`src/rtl/ias_fetch_unit.sv`:
```
// IAS instruction-fetch stage: fetches 40-bit words, splits them into left/right
// instructions and issues them in order, with redirect support for jumps.
module ias_fetch_unit #(
  parameter int unsigned WORD_W = 40,
  parameter int unsigned OP_W   = 8,
  parameter int unsigned ADDR_W = 12
) (
  input  logic              clk,
  input  logic              rst_n,
  input  logic              run,
  output logic              mem_req,
  output logic [ADDR_W-1:0] mem_addr,
  input  logic              mem_ack,
  input  logic [WORD_W-1:0] mem_rdata,
  output logic              instr_valid,
  input  logic              instr_ready,
  output logic [OP_W-1:0]   instr_opcode,
  output logic [ADDR_W-1:0] instr_addr,
  output logic [ADDR_W-1:0] instr_pc,
  output logic              instr_right,
  input  logic              redirect_valid,
  input  logic [ADDR_W-1:0] redirect_addr,
  input  logic              redirect_right,
  output logic              busy
);

  localparam int unsigned HALF_W = WORD_W / 2;

  typedef enum logic [1:0] {
    S_IDLE,
    S_FETCH,
    S_SPLIT,
    S_ISSUE
  } state_t;

  state_t              state;
  logic [ADDR_W-1:0]   pc;
  logic [WORD_W-1:0]   mbr;
  logic [HALF_W-1:0]   ibr;
  logic                ibr_valid;
  logic                start_right;
  logic                handshake;

  assign handshake = instr_valid & instr_ready;
  assign mem_addr  = pc;
  assign instr_pc  = pc;

  // Fetch/split/issue sequencer; redirect overrides everything except reset.
  always_ff @(posedge clk) begin
    if (!rst_n) begin
      state        <= S_IDLE;
      pc           <= '0;
      mbr          <= '0;
      ibr          <= '0;
      ibr_valid    <= 1'b0;
      start_right  <= 1'b0;
      mem_req      <= 1'b0;
      instr_valid  <= 1'b0;
      instr_opcode <= '0;
      instr_addr   <= '0;
      instr_right  <= 1'b0;
      busy         <= 1'b0;
    end else if (redirect_valid) begin
      pc          <= redirect_addr;
      start_right <= redirect_right;
      ibr_valid   <= 1'b0;
      state       <= S_FETCH;
      mem_req     <= 1'b1;
      instr_valid <= 1'b0;
      busy        <= 1'b1;
    end else begin
      case (state)
        S_IDLE: begin
          if (run) begin
            state   <= S_FETCH;
            mem_req <= 1'b1;
            busy    <= 1'b1;
          end
        end
        S_FETCH: begin
          if (mem_ack) begin
            mbr     <= mem_rdata;
            mem_req <= 1'b0;
            state   <= S_SPLIT;
          end
        end
        S_SPLIT: begin
          if (start_right) begin
            instr_opcode <= mbr[HALF_W-1 -: OP_W];
            instr_addr   <= mbr[ADDR_W-1:0];
            ibr_valid    <= 1'b0;
            instr_right  <= 1'b1;
            start_right  <= 1'b0;
          end else begin
            instr_opcode <= mbr[WORD_W-1 -: OP_W];
            instr_addr   <= mbr[HALF_W+ADDR_W-1 -: ADDR_W];
            ibr          <= mbr[HALF_W-1:0];
            ibr_valid    <= 1'b1;
            instr_right  <= 1'b0;
          end
          instr_valid <= 1'b1;
          state       <= S_ISSUE;
        end
        S_ISSUE: begin
          if (handshake) begin
            // Left accepted with a buffered right half: issue it next cycle, no bubble.
            if (!instr_right && ibr_valid) begin
              instr_opcode <= ibr[HALF_W-1 -: OP_W];
              instr_addr   <= ibr[ADDR_W-1:0];
              ibr_valid    <= 1'b0;
              instr_right  <= 1'b1;
            end else begin
              pc          <= pc + ADDR_W'(1);
              instr_valid <= 1'b0;
              if (run) begin
                state   <= S_FETCH;
                mem_req <= 1'b1;
              end else begin
                state <= S_IDLE;
                busy  <= 1'b0;
              end
            end
          end
        end
        default: begin
          state <= S_IDLE;
        end
      endcase
    end
  end

endmodule

```
`config.mk`:
```
export PLATFORM = ihp-sg13g2
export DESIGN_NAME = ias_fetch_unit
export DESIGN_NICKNAME = d
export VERILOG_FILES = /design/src/rtl/ias_fetch_unit.sv
export SDC_FILE = /design/constraint.sdc
export NUM_CORES = 1
export LEC_CHECK = 0
export ABC_AREA = 0
export BUFFER_PORTS_ARGS = -buffer_cell sg13g2_buf_1
export CAP_MARGIN = 30
export CORE_ASPECT_RATIO = 0.7
export CORE_UTILIZATION = 29
export DETAILED_ROUTE_END_ITERATION = 10
export SLEW_MARGIN = 20
export SYNTH_ARGS = -nofsm -noshare
export SYNTH_HDL_FRONTEND = slang
export SYNTH_SLANG_ARGS = --single-unit
```
`constraint.sdc`:
```
create_clock -name clk -period 1.3 [get_ports clk]
set_clock_uncertainty 0.1 [all_clocks]
set_input_delay 0.26 -clock clk [delete_from_list [all_inputs] [get_ports clk]]
set_output_delay 0.26 -clock clk [all_outputs]
set_load 0.03 [all_outputs]
```
`ihp-sg13g2_excerpts/config.mk`:
```
# From ihp-sg13g2/config.mk (excerpt)
# A value set with ?= is a default, which the design's own settings replace.
export DONT_USE_CELLS += \
sg13g2_lgcp_1 \
sg13g2_sighold \
sg13g2_slgcp_1 \
sg13g2_dfrbp_2
export IO_PLACER_V ?= Metal2
export IO_PLACER_H ?= Metal3
export MIN_ROUTING_LAYER    ?= Metal2
export MAX_ROUTING_LAYER    ?= Metal5
```
`ihp-sg13g2_excerpts/tech.lef`:
```
# From ihp-sg13g2/lef/sg13g2_tech.lef (excerpt)
LAYER Metal1
  TYPE ROUTING ;
  DIRECTION HORIZONTAL ;
  PITCH 0.42 ;
  WIDTH 0.16 ;
END Metal1
LAYER Metal2
  TYPE ROUTING ;
  DIRECTION VERTICAL ;
  PITCH 0.48 ;
  WIDTH 0.20 ;
END Metal2
LAYER Metal3
  TYPE ROUTING ;
  DIRECTION HORIZONTAL ;
  PITCH 0.42 ;
  WIDTH 0.20 ;
END Metal3
LAYER Metal4
  TYPE ROUTING ;
  DIRECTION VERTICAL ;
  PITCH 0.48 ;
  WIDTH 0.20 ;
END Metal4
LAYER Metal5
  TYPE ROUTING ;
  DIRECTION HORIZONTAL ;
  PITCH 0.42 ;
  WIDTH 0.20 ;
END Metal5
# From ihp-sg13g2/lef/sg13g2_stdcell.lef (excerpt)
SITE CoreSite
  CLASS CORE ;
  SIZE 0.48 BY 3.78 ;
END CoreSite
```
`ihp-sg13g2_excerpts/setRC.tcl`:
```
# From ihp-sg13g2/setRC.tcl (excerpt)
# kohm/um and pF/um, for estimates until the routed wires are extracted.
set_layer_rc -layer Metal2 -resistance 2.53519E-03 -capacitance 1.69121E-04
set_layer_rc -layer Metal3 -resistance 1.54329E-03 -capacitance 1.82832E-04
set_layer_rc -layer Metal4 -resistance 6.31424E-04 -capacitance 1.66454E-04
set_layer_rc -layer Metal5 -resistance 6.84051E-04 -capacitance 8.57431E-05
set_wire_rc -signal -resistance 2.07259E-03 -capacitance 1.73072E-04
set_wire_rc -clock -resistance 2.48603E-03 -capacitance 1.44812E-04
```
`ihp-sg13g2_excerpts/cells.lib`:
```
/* An excerpt, not the whole library; the values are those that the flow read. Cells: for some kinds
   of gate, the type with the most total area after synthesis of the first run. It also covers part
   of the worst setup path after layout of the first run. Some of that path's arcs have their delay
   table, with only the index points near the path's slews and loads. Everything else is left out.
   */
/* ihp-sg13g2/lib/sg13g2_stdcell_typ_1p20V_25C.lib */
library (sg13g2_stdcell_typ_1p20V_25C) {
  delay_model : table_lookup;
  capacitive_load_unit (1,pf);
  leakage_power_unit : "1pW";
  time_unit : "1ns";
  voltage_unit : "1V";
  nom_temperature : 25;
  nom_voltage : 1.2;
  operating_conditions (sg13g2_stdcell_typ_1p20V_25C) {
    process : 1;
    temperature : 25;
    voltage : 1.2;
  }
  lu_table_template (TIMING_DELAY_7x7ds1) {
    variable_1 : input_net_transition;
    variable_2 : total_output_net_capacitance;
  }
  cell (sg13g2_a21oi_1) {
    area : 9.072;
    cell_leakage_power : 114.477;
    pin (Y) {
      direction : "output";
      function : "!((A1*A2)+B1)";
    }
    pin (A1) {
      direction : "input";
      capacitance : 0.00301392;
      rise_capacitance : 0.00298592;
      fall_capacitance : 0.00304192;
    }
    pin (A2) {
      direction : "input";
      capacitance : 0.00304949;
      rise_capacitance : 0.00309582;
      fall_capacitance : 0.00300316;
    }
    pin (B1) {
      direction : "input";
      capacitance : 0.00287829;
      rise_capacitance : 0.0029488;
      fall_capacitance : 0.00280779;
    }
  }
  cell (sg13g2_and4_1) {
    area : 14.5152;
    pin (X) {
      direction : "output";
      function : "(A*B*C*D)";
      timing () {
        related_pin : "C";
        timing_sense : positive_unate;
        timing_type : combinational;
        cell_rise (TIMING_DELAY_7x7ds1) {
          index_1 ("0.0186, 0.0966");
          index_2 ("0.001, 0.0234, 0.039");
          values ( \
            "0.135677, 0.218892, 0.264012", \
            "0.163985, 0.247489, 0.292928" \
          );
        }
      }
    }
    pin (A) {
      direction : "input";
      capacitance : 0.00236977;
      rise_capacitance : 0.0023564;
      fall_capacitance : 0.00238314;
    }
    pin (B) {
      direction : "input";
      capacitance : 0.00249579;
      rise_capacitance : 0.00253026;
      fall_capacitance : 0.00246131;
    }
    pin (C) {
      direction : "input";
      capacitance : 0.00249119;
      rise_capacitance : 0.00253497;
      fall_capacitance : 0.00244741;
    }
    pin (D) {
      direction : "input";
      capacitance : 0.00249915;
      rise_capacitance : 0.00255237;
      fall_capacitance : 0.00244592;
    }
  }
  cell (sg13g2_buf_1) {
    area : 7.2576;
    pin (X) {
      direction : "output";
      function : "A";
      timing () {
        related_pin : "A";
        timing_sense : positive_unate;
        timing_type : combinational;
        cell_fall (TIMING_DELAY_7x7ds1) {
          index_1 ("0.0186, 0.0966");
          index_2 ("0.0234, 0.039");
          values ( \
            "0.107891, 0.142774", \
            "0.142136, 0.177085" \
          );
        }
      }
    }
    pin (A) {
      direction : "input";
      capacitance : 0.00226339;
      rise_capacitance : 0.00229273;
      fall_capacitance : 0.00223405;
    }
  }
  cell (sg13g2_dfrbpq_1) {
    area : 48.9888;
    cell_leakage_power : 510.516;
    pin (Q) {
      direction : "output";
      function : "IQ";
      timing () {
        related_pin : "CLK";
        timing_sense : non_unate;
        timing_type : rising_edge;
        cell_rise (TIMING_DELAY_7x7ds1) {
          index_1 ("0.0186, 0.0966, 0.174");
          index_2 ("0.0234, 0.039, 0.0648");
          values ( \
            "0.221556, 0.264872, 0.336742", \
            "0.259702, 0.303134, 0.374646", \
            "0.28525, 0.328671, 0.400172" \
          );
        }
      }
    }
    pin (CLK) {
      direction : "input";
      capacitance : 0.00276968;
      rise_capacitance : 0.00296935;
      fall_capacitance : 0.00253673;
    }
    pin (D) {
      direction : "input";
      capacitance : 0.00141962;
      rise_capacitance : 0.00140953;
      fall_capacitance : 0.00142972;
    }
    pin (RESET_B) {
      direction : "input";
      capacitance : 0.00508666;
      rise_capacitance : 0.00509659;
      fall_capacitance : 0.00507838;
    }
    ff (IQ,IQN) {
      clear : "RESET_B'";
      clocked_on : "CLK";
      next_state : "D";
    }
  }
  cell (sg13g2_mux2_1) {
    area : 18.144;
    cell_leakage_power : 246.339;
    pin (X) {
      direction : "output";
      function : "(!S*A0)+(S*A1)";
    }
    pin (A0) {
      direction : "input";
      capacitance : 0.00278055;
      rise_capacitance : 0.00282301;
      fall_capacitance : 0.00273808;
    }
    pin (A1) {
      direction : "input";
      capacitance : 0.00288461;
      rise_capacitance : 0.0029269;
      fall_capacitance : 0.00284232;
    }
    pin (S) {
      direction : "input";
      capacitance : 0.00505031;
      rise_capacitance : 0.00509659;
      fall_capacitance : 0.00500403;
    }
  }
  cell (sg13g2_nand2_1) {
    area : 7.2576;
    cell_leakage_power : 81.2456;
    pin (Y) {
      direction : "output";
      function : "!(A*B)";
    }
    pin (A) {
      direction : "input";
      capacitance : 0.00288593;
      rise_capacitance : 0.00292764;
      fall_capacitance : 0.00284422;
    }
    pin (B) {
      direction : "input";
      capacitance : 0.00297812;
      rise_capacitance : 0.00309603;
      fall_capacitance : 0.0028602;
    }
  }
  cell (sg13g2_nor3_2) {
    area : 16.3296;
    pin (Y) {
      direction : "output";
      function : "!(A+B+C)";
      timing () {
        related_pin : "B";
        timing_sense : negative_unate;
        timing_type : combinational;
        cell_fall (TIMING_DELAY_7x7ds1) {
          index_1 ("0.0186, 0.0966");
          index_2 ("0.001, 0.0468");
          values ( \
            "0.0259962, 0.0790378", \
            "0.0530125, 0.125909" \
          );
        }
      }
    }
    pin (A) {
      direction : "input";
      capacitance : 0.00575969;
      rise_capacitance : 0.00569391;
      fall_capacitance : 0.00582547;
    }
    pin (B) {
      direction : "input";
      capacitance : 0.0057518;
      rise_capacitance : 0.00575015;
      fall_capacitance : 0.00575344;
    }
    pin (C) {
      direction : "input";
      capacitance : 0.00557185;
      rise_capacitance : 0.00574315;
      fall_capacitance : 0.00540054;
    }
  }
  cell (sg13g2_o21ai_1) {
    area : 9.072;
    cell_leakage_power : 126.64;
    pin (Y) {
      direction : "output";
      function : "!((A1+A2)*B1)";
    }
    pin (A1) {
      direction : "input";
      capacitance : 0.00337155;
      rise_capacitance : 0.00346418;
      fall_capacitance : 0.00327892;
    }
    pin (A2) {
      direction : "input";
      capacitance : 0.0033406;
      rise_capacitance : 0.00352754;
      fall_capacitance : 0.00315366;
    }
    pin (B1) {
      direction : "input";
      capacitance : 0.00320963;
      rise_capacitance : 0.00329962;
      fall_capacitance : 0.00311964;
    }
  }
}
```
# Word level (Yosys, flattened, before mapping)
# Cells that the tools add are included.
[totals] word_cells=96 out_inout_bits=48 ff_bits=100 input_bits=59
[op_classes] eq_ne=14 muxes=44 add_sub_neg=1 bitwise_logic=4 n_reduce_logical=20
[ops] operator="two-way mux 12 bit" n=7
[ops] operator="two-way mux 8 bit" n=3
[ops] operator="one-hot mux 12 bit (2 select lines)" n=1
[ops] operator="two-way mux 1 bit" n=22
[ops] operator="one-hot mux 8 bit (2 select lines)" n=1
[ops] operator="AND reduction 4 bit" n=4
[ops] operator="inequality test 3 bit (second input constant)" n=5
[ops] operator="AND reduction 3 bit" n=5
[ops] operator="adder 12 x 1 -> 12 bit (second input constant)" n=1
[ops] operator="inequality test 2 bit (second input constant)" n=6
[ops] operator="two-way mux 2 bit" n=4
[ops] operator="one-hot mux 1 bit (2 select lines)" n=4
[ops] operator="one-hot mux 2 bit (4 select lines)" n=1
[ops] operator="nonzero test 2 bit" n=4
[ops] operator="AND reduction 5 bit" n=1
[ops] operator="== test 2 bit (second input constant)" n=2
[ops] operator="nonzero test 4 bit" n=1
[ops] operator="NOT 1 bit" n=3
[ops] operator="one-hot mux 1 bit (3 select lines)" n=1
[ops] operator="nonzero test 3 bit" n=1
[ops] operator="== test 2 x 1 -> 1 bit (second input constant)" n=1
[ops] operator="zero test 2 bit" n=1
[ops] operator="OR reduction 2 bit" n=1
[ops] operator="AND 1 bit" n=1
[ops] operator="other kinds (2)" n=2

# Longest topological paths before layout
# Gate-level depths: netlist of the first run.
[logic_depth] ltp_word=6 depth_mapped=7 mapped_depth_nobuf=4

# Worst setup path after synthesis of the first run
# Ideal clock, no wire load.
[synth_path] path_type="register -> register" startpoint="register instr_valid" endpoint="register instr_addr[0]" n_path_buf=3 required_ns=1.082 path_stages_with_launch=8 arrival_ns=0.971 setup_slack_ns=0.111 setup_time_ns=0.118 period_less_slack_ns=1.189 path_cell_list="dfrbpq_1 nand2_1 buf_4 o21ai_1 nand3_1 buf_2 buf_4 mux2_1"
[synth_via] elab_chain_cells=3
[synth_lines] item="start, declared" line_no="15" source="output logic instr_valid,"
[synth_lines] item="start signal, assigned" line_no="58" source="instr_valid <= 1'b0;"
[synth_lines] item="start signal, assigned" line_no="69" source="instr_valid <= 1'b0;"
[synth_lines] item="start signal, assigned" line_no="101" source="instr_valid <= 1'b1;"
[synth_lines] item="AND 1 bit" line_no="44" source="assign handshake = instr_valid & instr_ready;"
[synth_lines] item="inequality test 2 bit (no source line)"
[synth_lines] item="AND reduction 4 bit (no source line)"
[synth_lines] item="end signal, assigned" line_no="90" source="instr_addr <= mbr[ADDR_W-1:0];"
[synth_lines] item="end signal, assigned" line_no="96" source="instr_addr <= mbr[HALF_W+ADDR_W-1 -: ADDR_W];"
[synth_lines] item="end signal, assigned" line_no="109" source="instr_addr <= ibr[ADDR_W-1:0];"
[synth_lines] item="end, declared" line_no="18" source="output logic [ADDR_W-1:0] instr_addr,"
# No other way between the ends.
# A chain may end at the register's enable or synchronous reset.

# Worst setup path after layout of the first run
[layout_path] startpoint="register state[1]" endpoint="register pc[10] (netlist: instr_pc[10])"
[layout_via] elab_chain_cells=3
[layout_lines] item="start, declared" line_no="36" source="state_t state;"
[layout_lines] item="start signal, assigned" line_no="51" source="state <= S_IDLE;"
[layout_lines] item="start signal, assigned" line_no="67" source="state <= S_FETCH;"
[layout_lines] item="start signal, assigned" line_no="75" source="state <= S_FETCH;"
[layout_lines] item="== test 2 bit" line_no="72" source="case (state)"
[layout_lines] item="nonzero test 2 bit (no source line)"
[layout_lines] item="AND reduction 3 bit (no source line)"
[layout_lines] item="end signal, assigned" line_no="64" source="pc <= redirect_addr;"
[layout_lines] item="end signal, assigned" line_no="113" source="pc <= pc + ADDR_W'(1);"
[layout_lines] item="end, declared" line_no="37" source="logic [ADDR_W-1:0] pc;"
# No other way between the ends.

# Cells and area after synthesis of the first run, for the excerpt's cell types
[synth_cells_by_type] cell_type="dfrbpq_1" n=100 area_um2=4898.9
[synth_cells_by_type] cell_type="a21oi_1" n=80 area_um2=725.8
[synth_cells_by_type] cell_type="o21ai_1" n=56 area_um2=508.0
[synth_cells_by_type] cell_type="nand2_1" n=66 area_um2=479.0
[synth_cells_by_type] cell_type="mux2_1" n=20 area_um2=362.9
[synth_cells_by_type] cell_type="buf_1" n=48 area_um2=348.4
[synth_cells_by_type] cell_type="nor3_2" n=5 area_um2=81.6
[synth_cells_by_type] cell_type="and4_1" n=4 area_um2=58.1
[synth_cells_by_type] cell_type="other types (23)" n=209 area_um2=2124.6
[synth_cells_by_type] cell_type="all cells" n=588 area_um2=9587.3

# Worst setup path after layout of the first run, arc by arc
# Loads are pin plus wire capacitance. Wire resistance can move a delay away from a plain table lookup.
[layout_launch] path_type="register -> register" launch_clock_arrival_ns=0.2943
[layout_path_arcs] cell_type="dfrbpq_1" arc="CLK -> Q" edge_in_out="rise -> rise" wire_delay_in_ns=0.0000 input_slew_ns=0.0293 fanout=7 load_cap_pF=0.0283 cell_delay_ns=0.2401
[layout_path_arcs] cell_type="nand4_1" arc="B -> Y" edge_in_out="rise -> fall" wire_delay_in_ns=0.0004 input_slew_ns=0.1204 fanout=1 load_cap_pF=0.0036 cell_delay_ns=0.1249
[layout_path_arcs] cell_type="buf_1" arc="A -> X" edge_in_out="fall -> fall" wire_delay_in_ns=0.0000 input_slew_ns=0.0886 fanout=6 load_cap_pF=0.0266 cell_delay_ns=0.1454
[layout_path_arcs] cell_type="nor3_2" arc="C -> Y" edge_in_out="fall -> rise" wire_delay_in_ns=0.0004 input_slew_ns=0.0886 fanout=2 load_cap_pF=0.0208 cell_delay_ns=0.1588
[layout_path_arcs] cell_type="buf_8" arc="A -> X" edge_in_out="rise -> rise" wire_delay_in_ns=0.0003 input_slew_ns=0.1650 fanout=8 load_cap_pF=0.0347 cell_delay_ns=0.1290
[layout_path_arcs] cell_type="and4_1" arc="C -> X" edge_in_out="rise -> rise" wire_delay_in_ns=0.0006 input_slew_ns=0.0362 fanout=1 load_cap_pF=0.0071 cell_delay_ns=0.1649
[layout_path_arcs] cell_type="nor3_2" arc="B -> Y" edge_in_out="rise -> fall" wire_delay_in_ns=0.0001 input_slew_ns=0.0555 fanout=1 load_cap_pF=0.0023 cell_delay_ns=0.0406
[layout_capture] arrival_ns=1.3000 required_ns=1.3833 setup_slack_ns=0.0834

==> results of run 1 <==
[worst paths after layout]
| path | endpoint | slack [ns] | depth (start not counted) | from |
|---|---|---|---|---|
| max | instr_pc[10] | 0.08 | 6 | state[1] |
| min | mbr[19] | 0.03 | 3 | mem_rdata[19] |
| max reg2reg | instr_pc[10] | 0.08 | 6 | state[1] |
| min reg2reg | ibr[1] | 0.20 | 2 | ibr[1] |
[where the power goes]
group | internal [µW] | total, µW | switching (µW)
sequential | 4250 | 4290 | 40.4
combinational | 171 | 477 | 306
clock | 1870 | 2820 | 947
total | 6290 | 7590 | 1290
[per-layer routing]
metal / up-vias / part of all wire, %
Metal3: 55 / 52
Metal2: 2017 / 46
Metal1: 2525 / -
Metal4: 0 / 1.6
Metal5: - / 0
[cell usage in the layout, fill, tap and decap left out, types with 7 or more instances in the layout]
master / instances
tiehi: 100
nor2_1: 28
buf_16: 16
nor4_1: 7
nand2b_1: 23
buf_1: 168
a221oi_1: 20
nand4_1: 7
nor3_1: 22
dfrbpq_1: 100
nor2b_1: 22
xnor2_1: 7
mux2_1: 20
and2_1: 20
nand2_1: 65
buf_2: 25
buf_8: 10
inv_1: 23
a21oi_1: 80
o21ai_1: 56
[sequential cells by signal, indices dropped and copies added (netlist names)]
signal	cells
instr_opcode	8
ibr	20
state	2
ibr_valid	1
mbr	40
instr_addr	12
instr_pc	12
instr_right	1
instr_valid	1
mem_req	1
start_right	1
busy	1
[Yosys cell counts (9+ instances only)]
cell type | number | area (µm²)
a21oi_1 | 80 | 726
a221oi_1 | 20 | 290
and2_1 | 20 | 181
buf_1 | 48 | 348
buf_2 | 9 | 81.6
dfrbpq_1 | 100 | 4900
inv_1 | 11 | 59.9
mux2_1 | 20 | 363
nand2_1 | 66 | 479
nand2b_1 | 23 | 209
nor2_1 | 28 | 203
nor2b_1 | 23 | 209
nor3_1 | 22 | 200
o21ai_1 | 56 | 508
[kinds of logic (layout without fill, tap and decap cells)]
family          after synthesis  after routing  share of synthesized area, %
compound gates              160            160                          16.4
xor+xnor                      7              7                          1.06
buf+inv                      78            248                          7.19
flops                       100            100                          51.1
mux                          20             20                          3.79
other cells                   1            100                        0.0757
simple gates                222            222                          20.4
[tightest hold or removal path, cell delays in order]
cell	delay [ns]
buf_1	0.05
nand2_1	0.03
a21oi_1	0.05
[cell type report]
cell class	instances	area (µm²)	share of cell area, %
Inverter	11	59.9	0.489
Multi-Input combinational cell	409	4000	32.7
Clock buffer	17	749	6.12
Sequential cell	100	4900	40.0
Timing Repair Buffer	208	1750	14.3
Tie cell	100	726	5.93
Clock inverter	12	65.3	0.533
[metrics by stage]
step	cell area [µm²]	setup slack, ns
5_1_grt	12200	0.00969
2_1_floorplan	10300	0.111
3_5_place_dp	11400	0.0390
6_report	12200	0.0834
3_3_place_gp	11400	0.0541
4_1_cts	12200	0.0835
==> metrics.yaml, run 1 <==
sta:
  rsz0062_at_grt: "no"
  slew_headroom_pct: 88.2
  max_freq_ghz: 0.822
  worst_pin_slew_ns: 0.297
  whs_ns: 0.0259
  hold_viol: 0
  finalCriticalPeriod_ns: 1.22
  setup_violations: 0
  drv_fanout: 1
  period_share_pct: 93.6
  finalMaxSlewViolations: 0
  setup_tns_ns: 0
cts:
  root_buffer: "buf_8"
  cts_setup_buffers: 0
  clk_pin_slew_worst_paths_ns: 0.03
  clk_latency_ns: 0.30
  ctsHoldBuffers: 0
  cts-buffers-inserted: 17
  cts_resized: 0
  cts_max_level: 4
  cts_max_path_buffers: 2
  clock_sinks: 100
  cts_tree: "done"
place:
  dp.cells: 828
  port_buffers: 106
  gp_congestion: 0.501
  dp_hpwl_mm: 17.3
setup_path:
  slowest_stage: "dfrbpq_1"
  critical_path_class: "reg -> reg"
  arrival_ns: 1.30
  crit_family: "simple AND/OR/NAND/NOR gates"
  crit_path_frequent_cell: "nor3_2"
  critPathMaxStageDelay_ns: 0.24
  crit_required_ns: 1.38
  cp_max_fo: 8
  critPathBufInv: 2
  startpoint_type: "flip-flop"
  endpoint_kind: "flip-flop"
  crit_chain: "nand4_1, buf_1, nor3_2, buf_8, and4_1, nor3_2"
floorplanning:
  io_pins: 107
  fp.dieW_um: 252
  coreArea_um2: 32000
  tapCellCount: 0
  dieHeight_um: 187
  floorplan.initialDensity_pct: 30.0
  die_area_um2: 47200
  row_count: 39
global_routing:
  grt_pass1_vias: 5003
  track_usage_pct: 6.01
  grt_pass1_wl_mm: 32.0
  antenna_found_initial: 0
  use_metal3_pct: 11.4
  grtUsagemetal4_pct: 0
  grt_max_degree: 17
  gr-usage-metal2_pct: 12.7
  grt-ovfl-total: 0
  top_usage_layer: "Metal2"
routing:
  routedWlPerCell_um: 24.5
  finalWirelength_mm: 21.0
  ant_nets: 0
  vias_per_cell: 5.36
  wl_metal2_mm: 9.71
  dr_wl_metal4_um: 329
  drt_iter0_drc: 231
  first_pass_iters: 4
  drc: 0
  vias: 4597
  routed-wl-metal3_mm: 11.0
status:
  status: "finished, violations left"
  violations: "max-fanout violations"
power:
  vdd_drop_max_mv: 13.9
  cellLeakagePower_uw: 1.28
  power.total_uw: 7590
  powerDensity_nw_per_um2: 620
finish:
  antenna_cells: 0
  fillerInstances: 2054
  final_util_pct: 38.3
  drive_gt1_share_pct: 7.70
  finalNetCount: 906
  finalNonFillerCells: 857
  synthToLayoutAreaGrowth_pct: 27.7
yosys:
  synth_area_per_cell_um2: 16.3
  synth_ff_type: "dfrbpq_1"
  netlist_instances: 588
  synth_area_um2: 9590
  synth_cell_type_count: 31
  synth_warnings: 1
  synth_seq_cells: 100
  ys_seq_area_share_pct: 51.1
job:
  drv_cap: 0
worst_hold_path:
  worst_hold_path_type: "in -> reg"
No activity file was read; power rests on OpenSTA's default activity.
==> run 2: changes to the inputs <==
--- a/config.mk
+++ b/config.mk
@@ -10,7 +10,9 @@
 export CAP_MARGIN = 30
 export CORE_ASPECT_RATIO = 0.7
 export CORE_UTILIZATION = 29
+export CTS_CLUSTER_SIZE = 6
 export DETAILED_ROUTE_END_ITERATION = 10
+export PLACE_DENSITY = 0.49
 export SLEW_MARGIN = 20
 export SYNTH_ARGS = -nofsm -noshare
 export SYNTH_HDL_FRONTEND = slang
==> run 2 against run 1 <==
  * The flow still finishes with violations (max-fanout violations)
  * Critical path depth increased by 1
  * Combinational power increased by 2%
  * Cell area increased by 0.70%
==> metrics.yaml, run 2 (same netlist as run 1, synthesis figures left out) <==
sta:
  setup_violations: 0  # unchanged
  finalMaxSlewViolations: 0  # unchanged
  drv_fanout: 1  # unchanged
  period_share_pct: 94.9  # +1.4 points
  max_freq_ghz: 0.810  # -1.4%
  finalCriticalPeriod_ns: 1.23  # +0.0176 ns
  setup_tns_ns: 0  # unchanged
  worst_pin_slew_ns: 0.262  # -0.0346 ns
  slew_headroom_pct: 89.5  # +1.4 points
  hold_viol: 0  # unchanged
  rsz0062_at_grt: "no"
routing:
  routedWlPerCell_um: 25.1  # +2.5%
  drt_iter0_drc: 186  # -19%
  vias_per_cell: 5.39  # +0.46%
  ant_nets: 0  # unchanged
  vias: 4618  # +0.46%
  drc: 0  # unchanged
  finalWirelength_mm: 21.5  # +2.5%
  first_pass_iters: 4  # unchanged
power:
  p_sw_share_pct: 17.1  # +0.089 points
  power.internal_uw: 6300  # +0.19%
  seqPwrFrac_pct: 56.5  # about the same
  vdd_drop_max_mv: 4.91  # -65%
  switching_power_uw: 1300  # +0.82%
  combinationalPowerShare_pct: 6.4  # about the same
  powerDensity_nw_per_um2: 617  # -0.40%
  clkPwrFrac_pct: 37.1  # about the same
  cellLeakagePower_uw: 1.28  # -0.53%
floorplanning:
  die_area_um2: 47200  # unchanged
  dieHeight_um: 187  # unchanged
  tapCellCount: 0  # unchanged
  coreArea_um2: 32000  # unchanged
  floorplan.initialDensity_pct: 30.0  # unchanged
  fp.dieW_um: 252  # unchanged
  row_count: 39  # unchanged
  io_pins: 107  # unchanged
setup_path:
  arrival_ns: 1.32  # +0.02 ns
  critPathLaunch: "state[1]"
  critPathMaxStageDelay_ns: 0.23  # about the same
  crit_family: "buffers and inverters"
  crit_cells: 7  # +1
  crit_path_frequent_cell: "buf_4"
  reg2reg_from: "state[1]"
  crit_chain: "buf_8, nand2_1, buf_4, buf_4, nor2_1, nor3_1, mux2_1"
  slowest_stage: "dfrbpq_2"
  critPathBufInv: 3  # +1
  endpoint_kind: "flip-flop"
  startpoint_type: "flip-flop"
  rrSetupSlack_ns: 0.07  # -0.02 ns
  cp_max_fo: 8  # unchanged
  crit_path_end: "instr_addr[9]"
  reg2reg_depth: 7  # +1
  crit_required_ns: 1.38  # about the same
  critical_path_class: "reg -> reg"
  r2r-end: "instr_addr[9]"
cts:
  clock_sinks: 100  # unchanged
  clk_latency_ns: 0.30  # about the same
  clk_pin_slew_worst_paths_ns: 0.03  # about the same
  cts_max_level: 4  # unchanged
  cts_tree: "done"
  root_buffer: "buf_8"
  cts_max_path_buffers: 2  # unchanged
  cts-buffers-inserted: 17  # unchanged
finish:
  top_register: "mbr"
  synthToLayoutAreaGrowth_pct: 28.6
  fillerInstances: 2077  # +1.1%
  final_cell_mix: "buf_1, tiehi, dfrbpq_1"
  final_util_pct: 38.5  # +0.27 points
  finalNetCount: 906  # unchanged
  antenna_cells: 0  # unchanged
  largestRegisters: "mbr x40, ibr x20"
  largest_reg_flops: 40  # unchanged
  drive_gt1_share_pct: 7.70  # unchanged
  final_common_cell: "buf_1"
  postLayoutCellArea_um2: 12300  # +0.70%
place:
  dpl_cell_area_um2: 11500  # +0.73%
  dp_hpwl_mm: 17.9  # +3.8%
  gp_congestion: 0.498  # -0.68%
  port_buffers: 106  # unchanged
worst_hold_path:
  hold_start: "mem_rdata[22]"
  worst_hold_path_type: "in -> reg"
global_routing:
  track_usage_pct: 6.22  # +0.21 points
  grt-ovfl-total: 0  # unchanged
  antenna_found_initial: 0  # unchanged
  grt_pass1_wl_mm: 33.4  # +4.5%
  grt_max_degree: 17  # unchanged
  grt_pass1_vias: 5195  # +3.8%
status:
  violations: "max-fanout violations"
  status: "finished, violations left"
job:
  drv_cap: 0  # unchanged
==> run 2: cell types whose count changed in the layout (fill, tap and decap cells not counted), moves of 2 or more <==
cell      before  now
buf_8         10   15
buf_2         25   17
dfrbpq_1     100   98
buf_4          6    8
dfrbpq_2       0    2
==> run 2: how the worst min path moves through the flow <==
stage                         end  slack (ns)  depth (start not counted)
after floorplan           mbr[20]        0.18                          2
after global placement    ibr[14]        0.19                          2
after detailed placement  ibr[16]        0.20                          2
after CTS                 mbr[38]        0.01                          3
after global routing      mbr[33]       0.009                          3
final                     mbr[22]        0.03                          3
==> run 2: worst register-to-register path, stage delays in order (launching register included) <==
cell      delay, ns
dfrbpq_2       0.23
buf_8          0.10
nand2_1        0.08
buf_4          0.14
buf_4          0.13
nor2_1         0.04
nor3_1         0.16
mux2_1         0.14
==> run 2: timing repair <==
item / 4_1_cts / 5_1_grt
setup endpoints to repair: 1 / 30
setup buffers: 0 / 0
hold buffers: 0 / 0
pin swaps: 0 / 1
resized for setup: 1 / 3
==> run 2: metal layers <==
metal	GRT usage [%]	routed length [µm]	up-vias
Metal1	-	-	2526
Metal2	12.9	9970	2048
Metal3	12.0	11400	38
Metal4	0	146	6
Metal5	0	20	-
==> run 2: through the flow <==
step | total power (µW) | cells | worst slack, ns | hold WS, ns
4_1_cts | 7680 | 857 | 0.0368 | 0.00992
6_report | 7610 | 857 | 0.0657 | 0.0287
3_3_place_gp | 4810 | 827 | 0.00653 | 0.191
3_5_place_dp | 4820 | 828 | -0.00993 | 0.198
2_1_floorplan | 4620 | 687 | 0.111 | 0.183
5_1_grt | 7870 | 857 | 0.00430 | 0.00862
==> run 2: power groups by stage <==
| stage | clock network [µW] | registers [µW] | logic (µW) |
|---|---|---|---|
| 6_report | 2820 | 4300 | 485 |
| 5_1_grt | 3020 | 4310 | 542 |
| 4_1_cts | 2890 | 4300 | 487 |
| 3_5_place_dp | 0 | 4340 | 485 |
| 3_3_place_gp | 0 | 4340 | 479 |
| 2_1_floorplan | 0 | 4350 | 273 |
==> run 2: layout make-up <==
| type | instances | area, µm² | area share, % |
|---|---|---|---|
| Tie cell | 100 | 726 | 5.89 |
| Inverter | 11 | 59.9 | 0.486 |
| Multi-Input combinational cell | 409 | 4000 | 32.4 |
| Sequential cell | 100 | 4900 | 39.8 |
| Timing Repair Buffer | 208 | 1830 | 14.8 |
| Clock inverter | 12 | 65.3 | 0.530 |
| Clock buffer | 17 | 749 | 6.08 |
==> run 3: changes to the inputs <==
--- a/config.mk
+++ b/config.mk
@@ -5,14 +5,14 @@
 export SDC_FILE = /design/constraint.sdc
 export NUM_CORES = 1
 export LEC_CHECK = 0
-export ABC_AREA = 0
+export ABC_AREA = 1
 export BUFFER_PORTS_ARGS = -buffer_cell sg13g2_buf_1
 export CAP_MARGIN = 30
 export CORE_ASPECT_RATIO = 0.7
 export CORE_UTILIZATION = 29
 export CTS_CLUSTER_SIZE = 6
 export DETAILED_ROUTE_END_ITERATION = 10
-export PLACE_DENSITY = 0.49
+export PLACE_DENSITY = 0.5
 export SLEW_MARGIN = 20
 export SYNTH_ARGS = -nofsm -noshare
 export SYNTH_HDL_FRONTEND = slang
==> run 3 against run 2 <==
  * The run still ends with max-fanout violations unresolved
  * Fmax decreased by 3.0%
  * Sequential power increased by 1%
  * Wire length decreased by 10%
  * Final cell count decreased by 1.3%
  * Non-clock buffer count decreased by 11
  * Utilization increased by 0.77 points
  * Critical path type unchanged
  * Largest power group unchanged
  * Die area decreased by 7.0%
  * Worst setup slack got worse by 0.038 ns
  * Flip-flop and latch count unchanged
  * Combinational power increased by 2%
  * Critical endpoint is now instr_pc[5]
  * Hold slack improved by 0.026 ns
==> metrics.yaml, run 3 <==
status:
  status: "finished, violations left"
  violations: "max-fanout violations"
cts:
  clk_pin_slew_worst_paths_ns: 0.03  # about the same
  cts_max_level: 4  # unchanged
  cts-buffers-inserted: 17  # unchanged
  cts_max_path_buffers: 2  # unchanged
  cts_tree: "done"
  clock_sinks: 100  # unchanged
  clk_latency_ns: 0.30  # about the same
  root_buffer: "buf_8"
  ctsHoldBuffers: 0  # unchanged
routing:
  wl_metal2_mm: 11.2  # +13%
  first_pass_iters: 4  # unchanged
  drt_iter0_drc: 194  # +4.3%
  vias_per_cell: 5.13  # -4.8%
  vias: 4341  # -6.0%
  ant_nets: 0  # unchanged
  routed-wl-metal3_mm: 7.98  # -30%
  routedWlPerCell_um: 22.9  # -9.0%
  drc: 0  # unchanged
  dr_wl_metal4_um: 126  # -14%
  finalWirelength_mm: 19.3  # -10%
setup_path:
  crit_path_frequent_cell: "nand3_1"
  crit_chain: "nand2_2, inv_2, o21ai_1, inv_1, nand3_1, buf_2, nor2_2, nand3_1, a21oi_1"
  crit_required_ns: 1.36  # -0.02 ns
  crit_family: "simple AND/OR/NAND/NOR gates"
  critical_path_class: "reg -> reg"
  slowest_stage: "dfrbpq_2"
  cp_max_fo: 7  # -1
  startpoint_type: "flip-flop"
  critPathMaxStageDelay_ns: 0.20  # -0.03 ns
  arrival_ns: 1.33  # about the same
  critPathBufInv: 3  # unchanged
  endpoint_kind: "flip-flop"
finish:
  synthToLayoutAreaGrowth_pct: 33.2
  antenna_cells: 0  # unchanged
  drive_gt1_share_pct: 9.46  # +1.8 points
  finalNetCount: 895  # -1.2%
  final_common_cell: "buf_1"
  largest_reg_flops: 40  # unchanged
  final_cell_mix: "buf_1, a21oi_1, tiehi"
  largestRegisters: "mbr x40, ibr x20"
  top_register: "mbr"
floorplanning:
  die_area_um2: 43900  # -7.0%
  floorplan.initialDensity_pct: 29.5  # -0.46 points
  coreArea_um2: 29800  # -6.9%
  row_count: 38  # -2.6%
  tapCellCount: 0  # unchanged
  io_pins: 107  # unchanged
  dieHeight_um: 181  # -3.5%
  fp.dieW_um: 243  # -3.7%
place:
  post-place-ws_ns: -0.0149  # -0.00497 ns
  gp_congestion: 0.510  # +2.4%
  port_buffers: 106  # unchanged
  dp_hpwl_mm: 16.0  # -11%
worst_hold_path:
  worst_hold_path_type: "in -> reg"
sta:
  finalMaxSlewViolations: 0  # unchanged
  hold_viol: 0  # unchanged
  setup_violations: 0  # unchanged
  max_freq_ghz: 0.786  # -3.0%
  period_share_pct: 97.9  # +2.9 points
  worst_pin_slew_ns: 0.226  # -0.0363 ns
  finalCriticalPeriod_ns: 1.27  # +0.0379 ns
  slew_headroom_pct: 91.0  # +1.4 points
  rsz0062_at_grt: "yes"
  drv_fanout: 1  # unchanged
  worst_slack_ns: 0.0278  # -0.0379 ns
global_routing:
  grt_max_degree: 17  # unchanged
  grt-ovfl-total: 0  # unchanged
  antenna_found_initial: 0  # unchanged
  grt_pass1_vias: 4553  # -12%
  track_usage_pct: 5.97  # -0.25 points
  grt_pass1_wl_mm: 30.6  # -8.6%
yosys:
  synth_seq_cells: 100  # unchanged
  netlist_instances: 573  # -2.6%
  synth_area_per_cell_um2: 15.3  # -5.9%
  synth_area_leaders: "dfrbpq_1, a21oi_1, o21ai_1"
  synth_ff_type: "dfrbpq_1"
  synth_warnings: 1  # unchanged
  synth_area_um2: 8790  # -8.3%
  synth_most_common_cell: "a21oi_1"
  yosys-top-cells-count: "a21oi_1, dfrbpq_1, o21ai_1"
  synth_top_cell_area_share_pct: 55.7  # +4.6 points
  synth_cell_type_count: 25  # -19%
  yosys.area.top_type: "dfrbpq_1"
  ys_seq_area_share_pct: 55.7  # +4.6 points
power:
  vdd_drop_max_mv: 11.2  # +130%
  cellLeakagePower_uw: 1.18  # -7.8%
  powerDensity_nw_per_um2: 655  # +6.1%
  power.total_uw: 7670  # +0.83%
job:
  drv_cap: 0  # unchanged
run 3: cell count changes in the layout (fill, tap and decap cells not counted), sizes merged, moves of 21 or more:
cell,previous run,this run
a21oi,80,118
nand2b,24,3
o21ai,56,92
inv,23,73
run 3: per-layer routing:
layer	track usage (%)	share of wire (%)	vias to the layer above
Metal1	-	-	2417
Metal2	15.2	58	1887
Metal3	9.24	41	37
Metal4	0	0.65	0
Metal5	0	0	-
run 3: power breakdown:
part           switching (µW)  total [µW]  internal [µW]
Sequential               43.0        4360           4320
Clock                     948        2820           1870
Combinational             319         493            174
run 3: repair_timing:
| action | CTS | global route |
|---|---|---|
| endpoints found under the setup margin | 5 | 33 |
| pin swaps | 1 | 12 |
| resized for setup | 1 | 24 |
| setup buffers | 1 | 4 |
run 3: layout make-up:
class | instances | area, µm²
Clock buffer | 17 | 749
Clock inverter | 12 | 65.3
Fill cell | 1932 | 18100
Inverter | 61 | 343
Multi-Input combinational cell | 359 | 3200
Sequential cell | 100 | 4910
Tie cell | 100 | 726
Timing Repair Buffer | 197 | 1720
run 3: through the flow:
| stage | std cells | TNS [ns] | hold slack, ns | util [%] | cell area (µm²) |
|---|---|---|---|---|---|
| 2_1_floorplan | 672 | -0.0154 | 0.172 | - | 9520 |
| 3_3_place_gp | 812 | 0 | 0.184 | 36.1 | 10700 |
| 3_5_place_dp | 812 | -0.0562 | 0.193 | 36.1 | 10700 |
| 4_1_cts | 842 | 0 | 0.0306 | 38.9 | 11600 |
| 5_1_grt | 846 | -0.791 | 0.0221 | 39.3 | 11700 |
| 6_report | 846 | 0 | 0.0548 | 39.3 | 11700 |
run 3: worst reg2reg max path, delay by kind of cell, from the launching register on:
kind | cells | stage delay, ns
AOI/OAI and AO/OA | 2 | 0.14
and+or+nand+nor | 4 | 0.48
DFF | 1 | 0.20
buffers and inverters | 3 | 0.23
run 3: logic make-up (layout without fill, tap and decap cells):
group | Yosys count | in the layout | share of synthesized area [%]
AO/OA/AOI/OAI | 220 | 220 | 23.1
XOR/XNOR | 5 | 5 | 0.826
buffers and inverters | 113 | 287 | 8.24
flip-flops | 100 | 100 | 55.7
other | 1 | 100 | 0.0826
AND/OR/NAND/NOR | 134 | 134 | 12.0
run 3: path summary, 6_finish.rpt:
kind | slack (ns) | startpoint | to | cells past startpoint
setup / recovery | 0.03 | state[0] | instr_pc[5] | 9
hold / removal | 0.05 | redirect_addr[9] | instr_pc[9] | 3
setup reg to reg | 0.03 | state[0] | instr_pc[5] | 9
hold reg to reg | 0.20 | mbr[36] | mbr[36] | 2
